`src/rtl/fdiv_prog.sv`:
```
// fdiv_prog -- runtime-programmable clock divider / tick generator.
//
// Divides the system clock by a divisor N that can be changed while running.
// N is reset to DEFAULT_DIV. While counting, a new divisor is held in a
// pending register and takes effect at the next period boundary, so the
// period in progress always finishes with the old N. While idle (en=0) the
// new divisor takes effect at once.
//
// Ports:
//   clk      in   system clock, rising edge
//   nrst     in   synchronous active-high reset (1 = reset)
//   en       in   count enable
//   mode     in   0 = square wave on div_clk, 1 = one-cycle pulse on div_clk
//   div_val  in   new divisor, sampled only when load=1 (0 is stored as 1)
//   load     in   one-cycle divisor change request
//   pending  out  a loaded divisor is waiting for the next period boundary
//   div_clk  out  divided output (fabric signal, never a clock net)
//   tick     out  one-cycle pulse once per N enabled cycles
//   cnt      out  current counter value, 0..N-1
//
// All outputs are registered.

module fdiv_prog #(
   parameter int unsigned CNT_W       = 26,
   parameter int unsigned DEFAULT_DIV = 50000000
) (
   input  logic             clk,
   input  logic             nrst,
   input  logic             en,
   input  logic             mode,
   input  logic [CNT_W-1:0] div_val,
   input  logic             load,
   output logic             pending,
   output logic             div_clk,
   output logic             tick,
   output logic [CNT_W-1:0] cnt
);

   // A divisor of 0 is meaningless; store it as 1 so N-1 never underflows.
   function automatic logic [CNT_W-1:0] f_clamp(input logic [CNT_W-1:0] v);
      return (v == '0) ? CNT_W'(1) : v;
   endfunction

   logic [CNT_W-1:0] r_cnt;
   logic [CNT_W-1:0] r_div;        // active divisor N
   logic [CNT_W-1:0] r_pend_val;   // divisor waiting for the next wrap
   logic             r_pending;
   logic             r_div_clk;
   logic             r_tick;

   logic             w_wrap;
   logic [CNT_W-1:0] w_load_val;
   logic [CNT_W-1:0] w_cnt_nxt;
   logic [CNT_W-1:0] w_div_nxt;
   logic [CNT_W-1:0] w_pend_val_nxt;
   logic             w_pending_nxt;
   logic             w_div_clk_nxt;
   logic             w_tick_nxt;

   assign w_wrap     = en && (r_cnt == (r_div - CNT_W'(1)));
   assign w_load_val = f_clamp(div_val);

   always_comb begin
      w_cnt_nxt      = r_cnt;
      w_div_nxt      = r_div;
      w_pend_val_nxt = r_pend_val;
      w_pending_nxt  = r_pending;
      w_tick_nxt     = 1'b0;
      // Square mode holds between wraps; pulse mode drops back to 0.
      w_div_clk_nxt  = mode ? 1'b0 : r_div_clk;

      if (!en) begin
         // Idle reload applies immediately and restarts the count, which keeps
         // cnt <= N-1 even when the new divisor is smaller.
         if (load) begin
            w_div_nxt     = w_load_val;
            w_cnt_nxt     = '0;
            w_pending_nxt = 1'b0;
         end
      end else if (w_wrap) begin
         w_cnt_nxt     = '0;
         w_tick_nxt    = 1'b1;
         w_div_clk_nxt = mode ? 1'b1 : ~r_div_clk;
         // A load on the wrap edge wins over (and discards) an older pending value.
         if (load) begin
            w_div_nxt = w_load_val;
         end else if (r_pending) begin
            w_div_nxt = r_pend_val;
         end
         w_pending_nxt = 1'b0;
      end else begin
         w_cnt_nxt = r_cnt + CNT_W'(1);
         if (load) begin
            w_pend_val_nxt = w_load_val;
            w_pending_nxt  = 1'b1;
         end
      end
   end

   always_ff @(posedge clk) begin
      if (nrst) begin
         r_cnt      <= '0;
         r_div      <= CNT_W'(DEFAULT_DIV);
         r_pend_val <= '0;
         r_pending  <= 1'b0;
         r_div_clk  <= 1'b0;
         r_tick     <= 1'b0;
      end else begin
         r_cnt      <= w_cnt_nxt;
         r_div      <= w_div_nxt;
         r_pend_val <= w_pend_val_nxt;
         r_pending  <= w_pending_nxt;
         r_div_clk  <= w_div_clk_nxt;
         r_tick     <= w_tick_nxt;
      end
   end

   assign cnt     = r_cnt;
   assign pending = r_pending;
   assign div_clk = r_div_clk;
   assign tick    = r_tick;

endmodule

```
`config.mk`:
```
export PLATFORM = ihp-sg13g2
export DESIGN_NAME = fdiv_prog
export DESIGN_NICKNAME = d
export VERILOG_FILES = /design/src/rtl/fdiv_prog.sv
export SDC_FILE = /design/constraint.sdc
export NUM_CORES = 1
export LEC_CHECK = 0
export BUFFER_PORTS_ARGS = -buffer_cell sg13g2_buf_2
export CORE_MARGIN = 20
export CORE_UTILIZATION = 39
export DETAILED_ROUTE_END_ITERATION = 12
export SLEW_MARGIN = 20
export SYNTH_ARGS = -nofsm -noshare
export SYNTH_HDL_FRONTEND = slang
export SYNTH_SLANG_ARGS = --single-unit
```
`constraint.sdc`:
```
create_clock -name clk -period 2.45 [get_ports clk]
set_clock_uncertainty 0.05 [all_clocks]
set_input_delay 0 -clock clk [delete_from_list [all_inputs] [get_ports clk]]
set_output_delay 0 -clock clk [all_outputs]
set_load 0.005 [all_outputs]
```
Yosys cells after proc, flatten, opt, wreduce, memory -nomap -nowiden
Cells that the tools add are included.
W data, S select, Z words.
{ "word_totals": {"ff_bits": 81, "input_bits": 31, "out_inout_bits": 29, "word_cells": 40} }
{ "op_classes": {"add_sub_neg": 2, "n_eq_ne": 3, "mux": 18, "n_bitwise": 3, "reduce_logical": 8} }
{ "ops": {"columns": ["cell", "n"], "rows": [
  ["$mux W26", 9],
  ["$add A26 B1 Y26 const B", 1],
  ["$eq A26 B26 Y1", 1],
  ["$logic_not A26 Y1", 1],
  ["$sub A26 B1 Y26 const B", 1],
  ["$mux W1", 9],
  ["$reduce_and A3 Y1", 2],
  ["$reduce_bool A2 Y1", 2],
  ["$ne A3 B3 Y1 const B", 1],
  ["$not A1 Y1", 3],
  ["$ne A2 B1 Y1 const B", 1],
  ["$reduce_and A2 Y1", 1],
  ["$reduce_or A2 Y1", 1],
  ["$logic_and A1 B1 Y1", 1]
]} }

Depth between registers and ports, before layout
Gate-level depths: netlist of run 1.
{ "depth": {"depth_word": 5, "ltp_mapped": 12, "ltp_nobuf": 8} }

Least setup slack after synthesis of run 1
Ideal clock, no wire load.
{ "synth_path": {"path_kind": "register to register", "start": "reg r_div[0]", "end": "reg r_pend_val[17]", "setup_time_ps": 128, "arrival_time_ps": 1761, "required_ps": 2272, "path_slack_ps": 511, "stages_incl_launch_ff": 12, "n_path_buf": 3, "period_less_slack_ps": 1939, "path_cell_list": "dfrbpq_1 buf_8 nor4_2 nand2_2 nor4_2 mux2_1 a221oi_1 and4_1 buf_8 buf_16 o21ai_1 a21oi_2"} }
{ "synth_via": {"elab_chain_cells": 5} }
{ "synth_rtl": {"columns": ["item", "line", "text"], "rows": [
  ["start: declaration", "45", "logic [CNT_W-1:0] r_div;"],
  ["start signal: assignment", "103", "r_div <= CNT_W'(DEFAULT_DIV);"],
  ["start signal: assignment", "110", "r_div <= w_div_nxt;"],
  ["$sub A26 B1 Y26", "60", "assign w_wrap = en && (r_cnt == (r_div - CNT_W'(1)));"],
  ["$eq A26 B26 Y1", "60", null],
  ["$logic_and A1 B1 Y1", "60", null],
  ["$not A1 Y1 (no line)", null, null],
  ["$reduce_and A3 Y1 (no line)", null, null],
  ["end signal: assignment", "111", "r_pend_val <= w_pend_val_nxt;"],
  ["end: declaration", "46", "logic [CNT_W-1:0] r_pend_val;"]
]} }
Every way passes these cells.
A chain may end at the register's enable or synchronous reset.

Worst setup path in the final report of run 1
{ "layout_path": {"start": "reg r_div[7]", "end": "reg r_pend_val[11]"} }
Same word-level chain as after synthesis.

==> impl_metrics.csv, run 1 <==
group,metric,value,unit
floorplanning,rows,40,
global_routing,grt_pass1_wl,30500,microns
setup_path,r2r-start,"r_div[7]",
detailed_routing,viasPerCell,5.81,
setup_path,crit_slowest_cell,"and4_1",
finish,final_cells,799,
cts,cts_buffer_depth,2,
sta,maxSlewViolCount,0,
hold_path,worstHoldPathType,"in2reg",
setup_path,reg2reg_to,"r_pend_val[11]",
pwr,pwr-share-comb,7.8,%
cts,htree_num_levels,4,
cts,cts_sinks,81,
setup_path,cp-start-kind,"register",
yosys,ys_seq_elements,81,
global_routing,grt_use_total,6.72,%
sta,finalCriticalPeriod,2220,ps
detailed_routing,dr_wl_metal4,712,microns
setup_path,cp.buffers_inverters,1,
detailed_routing,postRouteAntennaNets,0,
yosys,netlist_instances,597,
setup_path,critPathKind,"reg2reg",
cts,clk_latency,290,ps
finish,final_area,11800,sq um
setup_path,reg2regPathDepth,9,
global_routing,grt_max_degree,17,
yosys,syn_avg_cell_area,16.2,sq um
global_routing,grt_overflow,0,
pwr,powerDensity,303,nW/um^2
pwr,p_seq_share,51.9,%
setup_path,crit_cells,9,
yosys,synth.distinct_cells,36,
outcome,outcome,"finished with violations",
sta,max_clock_freq,451,MHz
yosys,netlist_top_cells_count,"dfrbpq_1, a21oi_1, nand3_1",
setup_path,cp_data_required_time,2570,ps
floorplanning,ioPinCount,60,
setup_path,critPathTopFamily,"simple AND/OR/NAND/NOR gates",
yosys,seq_area_frac_synth,40.9,%
sta,fin_ws,232,ps
pwr,p_sw,628,uW
cts,cts_tree,"done",
detailed_routing,dr.first_iter.drc_count,273,
yosys,synth.area.top_cells,"dfrbpq_1, mux2_1, a21oi_1",
placement,place_ws,201,ps
cts,cts_buffers,17,
yosys,yosysWarnings,1,
setup_path,cp-end-kind,"register",
detailed_routing,wirelength,19300,microns
setup_path,critical_path.max_fanout,8,
floorplanning,die_x,198,microns
floorplanning,core,23800,sq um
sta,drv_fanout,1,
yosys,netlist_area,9690,sq um
pwr,p_clk_share,40.3,%
pwr,internal-power,2950,uW
sta,hold_viol,0,
finish,area_growth,22.0,%
pwr,power_leakage,0.812,uW
cts,clk_pin_slew_worst_paths,30,ps
finish,layout-drive-gt1-share,16.1,%
finish,regArea,3970,sq um
placement,dpl_cell_area,10500,sq um
run,max_cap_viol_count,0,
setup_path,rrSetupSlack,230,ps
pwr,peakVddDrop,3210,uV
sta,setup_viol,0,
hold_path,hold_start,"nrst",
cts,clockRootBuffer,"buf_8",
detailed_routing,wl_metal3,8970,microns
detailed_routing,metal2Wirelength,9590,microns
finish,fillCellCount,1403,
floorplanning,tap_cells,0,
sta,fin_crit_sh,90.5,%
setup_path,slowest_delay,330,ps
floorplanning,chipHeight,198,microns
finish,antenna_cells,0,
sta,setup_tns,0,ps
detailed_routing,drt_pass1_iterations,4,
yosys,synth-main-ff-cell,"dfrbpq_1",
yosys,synth.most_common_cell,"dfrbpq_1",
global_routing,antenna_found_initial,0,
setup_path,crit_chain,"nor4_1 -> nand2b_1 -> nor4_2 -> mux2_1 -> a221oi_1 -> and4_1 -> buf_1 -> o21ai_1 -> a21oi_2",
finish,multi_input_area,4910,sq um
placement,place_hpwl,15100,microns
sta,tightest_slew,546,ps
outcome,violations,"fanout limit",
placement,gp_congestion,0.507,
sta,max_slew_margin,78.2,%
detailed_routing,vias,4642,
placement,port-buffer-count,59,
floorplanning,start_util,40.7,%
setup_path,crit_start,"r_div[7]",
detailed_routing,wl_per_cell,24.2,microns
floorplanning,dieArea,39100,sq um
finish,nNetsFinal,817,
sta,rsz0062_at_grt,"no",
yosys,synth_top_area_cell,"dfrbpq_1",
cts,postCtsSetupBuffers,0,
setup_path,crit_arrival,2340,ps
pwr,p_sw_share,17.6,%
detailed_routing,drc,0,
placement,dp.cells,739,
global_routing,grt_pass1_vias,4779,
yosys,synth_top_area_share,40.9,%
setup_path,critPathCapture,"r_pend_val[11]",
==> power by group through the flow <==
| stage | clock (uW) | sequential, uW | combinational, uW |
|---|---|---|---|
| 2_1_floorplan | 0 | 1860 | 194 |
| 6_report | 1440 | 1860 | 279 |
| 3_3_place_gp | 0 | 1870 | 242 |
| 5_1_grt | 1530 | 1860 | 309 |
| 4_1_cts | 1480 | 1860 | 276 |
| 3_5_place_dp | 0 | 1870 | 247 |
==> state kept, by name, summed over array words and instances, names as in the netlist <==
register and cells:
pending 1, r_div 26, r_pend_val 26, div_clk 1, cnt 26, tick 1
==> cell type report <==
type                            count  area share [%]
Sequential cell                    81            33.6
Clock inverter                     15           0.691
Multi-Input combinational cell    445            41.6
Clock buffer                       17            6.34
Inverter                           19           0.875
Timing Repair Buffer              141            12.0
Tie cell                           81            4.97
==> tightest hold or removal path, stage by stage <==
cell	delay, ps
buf_2	70
buf_1	200
a21oi_1	60
==> cell families after synthesis <==
group / after synthesis / share of synthesized area [%]
AND/OR/NAND/NOR: 254 / 26.1
AO/OA/AOI/OAI: 114 / 11.7
flip-flops: 81 / 40.9
buffers and inverters: 70 / 8.41
XOR/XNOR: 44 / 6.59
multiplexers: 33 / 6.18
other: 1 / 0.0749
==> layout by cell type (no fill, tap or decap), types with 6 or more instances in the layout <==
cell type      Yosys  final
dfrbpq_1          81     81
tiehi              1     81
buf_2              7     60
buf_1             27     51
a21oi_1           48     48
nand3_1           46     46
o21ai_1           45     45
nor3_1            39     39
inv_1             19     34
mux2_1            33     33
xnor2_1           28     28
dlygate4sd3_1      0     28
nor2_1            26     26
nand2_1           22     22
nor2_2            20     20
nor4_1            18     17
xor2_1            16     16
buf_16             4     16
nand4_1           15     15
nor3_2            15     15
and2_1            11     11
a21oi_2           10     10
nor2b_1            8      8
or2_1              6      6
==> metal layers <==
layer	part of all wire, %	GRT usage (%)
Metal2	50	16.0
Metal3	46	11.4
Metal4	3.7	0
Metal5	0.14	0
==> per-stage QoR <==
step	power (uW)	hold slack [ps]	utilization [%]
after detailed placement	2120	150	44.2
after CTS	3610	3.59	49.6
after global placement	2110	145	44.2
after floorplan	2050	59.3	-
after global routing	3700	27.1	49.7
final	3580	29.2	49.7
==> worst min path at each step <==
stage | to | slack [ps] | cells after the start
finish | r_pend_val[18] | 30 | 3
global route | pending | 30 | 3
CTS | pending | 4 | 3
detailed placement | r_pend_val[23] | 150 | 3
global placement | r_pend_val[19] | 140 | 3
floorplan | r_pend_val[18] | 60 | 2
==> what timing repair did <==
| action | in CTS | in global routing |
|---|---|---|
| gates resized for setup | 0 | 1 |
| endpoints found under the hold margin | 51 | 0 |
| setup endpoints to repair | 0 | 20 |
| hold buffers | 28 | 0 |
Note: power is estimated with default switching activity, not from simulation.
==> run 2, diff against run 1 <==
clock period = 2.01 ns   (was 2.45 ns; I/O delays follow)
==> run 2 against run 1 <==
Against the previous run:
- first-iteration DRC count shrank 19%
- total power grew 23%
- setup slack lost 150 ps
- core utilization grew 1.9 points
- the flow still finishes with violations (fanout limit)
- die area is the same
- sequential cell count is the same
- sequential share of layout area shrank 1.2 points
- combinational power grew 33%
- largest power group unchanged
==> impl_metrics.csv, run 2 (synthesized netlist as in run 1, its figures left out) <==
group,metric,value,unit
outcome,outcome,"finished with violations",
outcome,violations,"fanout limit",
setup_path,cp_data_required_time,2130,ps
placement,port-buffer-count,59,
finish,nNetsFinal,850,
sta,tightest_slew,248,ps
hold_path,worstHoldPathType,"in2reg",
setup_path,reg2regPathDepth,11,
cts,clk_pin_slew_worst_paths,30,ps
floorplanning,tap_cells,0,
pwr,power_leakage,0.792,uW
detailed_routing,dr_wl_metal4,627,microns
sta,setup_viol,0,
setup_path,crit_arrival,2050,ps
global_routing,grt_use_total,6.82,%
pwr,powerDensity,358,nW/um^2
cts,cts_buffer_depth,2,
cts,clockRootBuffer,"buf_8",
finish,layout_common_cells,"dfrbpq_1, tiehi, buf_2, buf_1, nand3_1",
detailed_routing,viasPerCell,5.72,
detailed_routing,wl_per_cell,23.8,microns
setup_path,cp-start-kind,"register",
finish,area_growth,26.6,%
detailed_routing,wirelength,19800,microns
run,max_cap_viol_count,0,
pwr,internal-power,3610,uW
hold_path,hold_end,"r_pend_val[25]",
sta,max_slew_margin,90.1,%
finish,layout-drive-gt1-share,18.9,%
sta,whs,225,ps
floorplanning,die_x,198,microns
pwr,p_clk_share,40.2,%
floorplanning,dieArea,39100,sq um
setup_path,critPathKind,"reg2reg",
hold_path,hold_depth,4,
pwr,peakVddDrop,5240,uV
pwr,p_sw_share,17.8,%
sta,max_clock_freq,519,MHz
sta,drv_fanout,1,
finish,antenna_cells,0,
setup_path,reg2reg_to,"r_pend_val[22]",
global_routing,grt_max_degree,17,
floorplanning,rows,40,
pwr,pwr-share-comb,8.4,%
global_routing,antenna_found_initial,0,
detailed_routing,wl_metal3,9060,microns
sta,hold_viol,0,
setup_path,rrSetupSlack,80,ps
detailed_routing,dr.first_iter.drc_count,222,
setup_path,cp-end-kind,"register",
detailed_routing,vias,4763,
pwr,p_seq_share,51.3,%
placement,place_ws,-9.34,ps
placement,place_hpwl,15300,microns
floorplanning,core,23800,sq um
floorplanning,chipHeight,198,microns
sta,maxSlewViolCount,0,
pwr,p_sw,781,uW
global_routing,grt_pass1_vias,4878,
placement,gp_congestion,0.510,
floorplanning,start_util,40.7,%
cts,cts_sinks,81,
cts,cts_tree,"done",
sta,rsz0062_at_grt,"yes",
sta,fin_crit_sh,95.9,%
setup_path,critical_path.max_fanout,7,
floorplanning,ioPinCount,60,
hold_path,hold_start,"div_val[25]",
cts,clk_latency,300,ps
finish,reg.largest.list,"cnt: 26 flops, r_div: 26 flops, r_pend_val: 26 flops",
detailed_routing,metal2Wirelength,10100,microns
detailed_routing,drc,0,
detailed_routing,drt_pass1_iterations,4,
sta,fin_ws,81.6,ps
global_routing,grt_overflow,0,
global_routing,grt_pass1_wl,31100,microns
cts,htree_num_levels,4,
detailed_routing,postRouteAntennaNets,0,
sta,finalCriticalPeriod,1930,ps
cts,cts_buffers,17,
setup_path,r2r-start,"r_div[17]",
## run 2: cell count changes in the layout (fill, tap and decap cells not counted), moves of 2 or more
cell,delta
buf_1,+12
nor4_2,+3
a21oi_1,-3
buf_2,+9
nor4_1,-3
buf_4,+5
buf_8,+5
dlygate4sd3_1,+2
a21oi_2,+3
## run 2: area by class of cell
class,instances,area (sq um)
inverters,19,103
clock buffers,17,749
repair buffers,174,1810
clock inverters,15,81.6
tie cells,81,588
multi-input cells,445,4970
flip-flops and latches,81,3970
fillers,1374,11500
## run 2: worst max-delay path by stage
stage	start	end	depth (start not counted)
floorplan	r_div[0]	r_pend_val[17]	11
global placement	r_div[3]	r_div[0]	9
detailed placement	r_div[18]	r_pend_val[9]	10
CTS	r_div[0]	r_pend_val[9]	10
global route	r_div[2]	r_pend_val[9]	10
finish	r_div[17]	r_pend_val[22]	11
## run 2: metrics by stage
step	instance area [sq um]	utilization (%)	total power, uW	instances	setup TNS, ps
3_3_place_gp	10800	45.3	2590	762	0
2_1_floorplan	10300	-	2500	677	0
5_1_grt	12300	51.6	4530	832	-136
4_1_cts	12100	51.0	4410	825	0
3_5_place_dp	10800	45.3	2600	762	-13.6
6_report	12300	51.6	4390	832	0
## run 2: what timing repair did
item                                    4_1_cts  5_1_grt
hold endpoints to repair                     51        0
hold buffers                                 30        0
resized for setup                             2       18
endpoints found under the setup margin       44       62
pin swaps                                     1       15
setup buffers                                 1        7
## run 2: power by group through the flow
| stage | clock network [uW] | logic [uW] | registers, uW |
|---|---|---|---|
| after floorplan | 0 | 237 | 2260 |
| after global placement | 0 | 317 | 2270 |
| after detailed placement | 0 | 324 | 2270 |
| after CTS | 1800 | 362 | 2250 |
| after global routing | 1860 | 407 | 2260 |
| final | 1770 | 370 | 2250 |
## run 2: per-layer routing
| metal | GRT usage, % | vias up | part of all wire [%] |
|---|---|---|---|
| Metal4 | 0 | 0 | 3.2 |
| Metal5 | 0 | - | 0 |
| Metal1 | - | 2545 | - |
| Metal2 | 16.8 | 2104 | 51 |
| Metal3 | 11.1 | 114 | 46 |
## run 2: worst max-delay path, cell delays in order (launching register included)
cell	delay (ps)
dfrbpq_1	180
nor4_2	150
nand3_1	160
nor4_2	210
mux2_1	210
a221oi_1	140
buf_2	130
nand4_1	160
buf_2	160
buf_1	120
nand3_1	60
a21oi_1	70
==> run 3, diff against run 2 <==
SETUP_SLACK_MARGIN = 0.5   (was unset)
==> run 3 against run 2 <==
Against the previous run:
- the run still ends with fanout limit unresolved
- cell area grew 7.1%
- die area stayed put
- combinational power is 14% higher
- total power up 1.4%
- clock-buffer cell count unchanged
- critical path depth is 1 higher
==> impl_metrics.csv, run 3 (synthesized netlist as in run 1, its figures left out) <==
group,metric,value,unit
outcome,outcome,"finished with violations",
outcome,violations,"fanout limit",
floorplanning,rows,40,
global_routing,grt_use_total,7.13,%
setup_path,cp-end-kind,"register",
sta,hold_viol,0,
setup_path,r2r-start,"r_div[18]",
finish,nNetsFinal,868,
setup_path,cp_data_required_time,2130,ps
finish,antenna_cells,0,
detailed_routing,viasPerCell,5.76,
hold_path,worstHoldPathType,"in2reg",
cts,cts_tree,"done",
placement,port-buffer-count,59,
global_routing,grt_pass1_wl,32500,microns
floorplanning,ioPinCount,60,
placement,place_hpwl,15400,microns
finish,final_cells,850,
placement,place_ws,-76.9,ps
detailed_routing,postRouteAntennaNets,0,
sta,fin_ws,68.8,ps
hold_path,hold_start,"load",
cts,clk_pin_slew_worst_paths,30,ps
pwr,power_leakage,0.760,uW
finish,reg.largest.list,"cnt: 26 flops, r_div: 26 flops, r_pend_val: 26 flops",
sta,fin_crit_sh,96.6,%
finish,layout-drive-gt1-share,27.2,%
floorplanning,tap_cells,0,
setup_path,reg2reg_to,"r_pend_val[24]",
sta,finalCriticalPeriod,1940,ps
detailed_routing,wl_per_cell,24.5,microns
global_routing,grt_max_degree,17,
floorplanning,die_x,198,microns
cts,cts_buffers,17,
global_routing,antenna_found_initial,0,
setup_path,critical_path.max_fanout,7,
finish,area_growth,35.6,%
hold_path,hold_end,"r_pend_val[0]",
setup_path,critPathKind,"reg2reg",
sta,rsz0062_at_grt,"yes",
cts,clockRootBuffer,"buf_8",
finish,fillCellCount,1299,
detailed_routing,drt_pass1_iterations,4,
sta,tightest_slew,286,ps
placement,dp.cells,759,
finish,final_common_cell,"tiehi",
setup_path,crit_arrival,2060,ps
placement,gp_congestion,0.506,
detailed_routing,wl_metal3,9580,microns
cts,cts_sinks,81,
sta,drv_fanout,1,
detailed_routing,wirelength,20800,microns
sta,max_slew_margin,88.6,%
setup_path,reg2regPathDepth,12,
hold_path,hold_depth,5,
cts,cts_buffer_depth,2,
floorplanning,dieArea,39100,sq um
floorplanning,start_util,40.7,%
pwr,powerDensity,339,nW/um^2
detailed_routing,vias,4896,
cts,htree_num_levels,4,
sta,setup_tns,0,ps
sta,maxSlewViolCount,0,
detailed_routing,metal2Wirelength,10700,microns
detailed_routing,drc,0,
sta,setup_viol,0,
cts,clk_latency,300,ps
sta,max_clock_freq,515,MHz
floorplanning,core,23800,sq um
floorplanning,chipHeight,198,microns
global_routing,grt_pass1_vias,5035,
detailed_routing,dr.first_iter.drc_count,197,
setup_path,rrSetupSlack,70,ps
setup_path,cp-start-kind,"register",
pwr,peakVddDrop,12200,uV
global_routing,grt_overflow,0,
detailed_routing,dr_wl_metal4,544,microns
finish,layout_common_cells,"tiehi, dfrbpq_1, buf_1, buf_2, nand3_1",
run,max_cap_viol_count,0,
[run 3: critical path: stages (launching register included)]
cell and delay (ps):
dfrbpq_2 190, nor4_2 170, nand3_1 150, nor4_2 210
mux2_1 220, a221oi_1 130, buf_2 120, nand4_1 160
buf_4 150, buf_8 80, buf_8 70, nand3_1 40
a21oi_1 70
[run 3: worst max-delay path by stage]
stage	from	end	cells after the start
5_1_grt	r_div[18]	cnt[0]	12
3_3_place_gp	r_div[20]	r_div[2]	10
2_1_floorplan	r_div[1]	r_pend_val[17]	11
3_5_place_dp	r_div[17]	r_div[2]	10
4_1_cts	r_div[1]	r_pend_val[17]	11
6_report	r_div[18]	r_pend_val[24]	12
[run 3: final cells by class]
| class | instances | area, sq um | share of cell area (%) |
|---|---|---|---|
| multi-input cells | 445 | 5290 | 40.3 |
| repair buffers | 192 | 2340 | 17.8 |
| inverters | 19 | 103 | 0.787 |
| flip-flops and latches | 81 | 3980 | 30.3 |
| clock inverters | 15 | 81.6 | 0.621 |
| clock buffers | 17 | 749 | 5.70 |
| tie cells | 81 | 588 | 4.47 |
[run 3: report_power, final]
group          total (uW)  internal (uW)  switching (uW)
logic                 421            202             218
clock network        1770           1210             560
registers            2260           2230            31.3
total                4450           3640             809
[run 3: per-layer routing]
layer	global-route usage (%)	vias up	part of all wire [%]
Metal2	17.3	2212	51
Metal3	11.8	98	46
Metal1	-	2586	-
Metal5	0	-	0
Metal4	0.0341	0	2.6
[run 3: what timing repair did]
action                     4_1_cts  5_1_grt
hold endpoints to repair        54        0
pin swaps                       36       23
gates resized for setup         55       28
cloned                           0        0
setup buffers                   16       14
hold buffers                    29        0
setup endpoints to repair       81       81
[run 3: through the flow]
| stage | cell area [sq um] | total power (uW) | hold WS, ps | utilization (%) |
|---|---|---|---|---|
| 2_1_floorplan | 10500 | 2510 | 59.3 | - |
| 3_3_place_gp | 11000 | 2600 | 145 | 46.2 |
| 3_5_place_dp | 11000 | 2600 | 152 | 46.2 |
| 4_1_cts | 12800 | 4460 | 16.1 | 53.9 |
| 5_1_grt | 13100 | 4590 | 40.1 | 55.2 |
| 6_report | 13100 | 4450 | 33.4 | 55.2 |
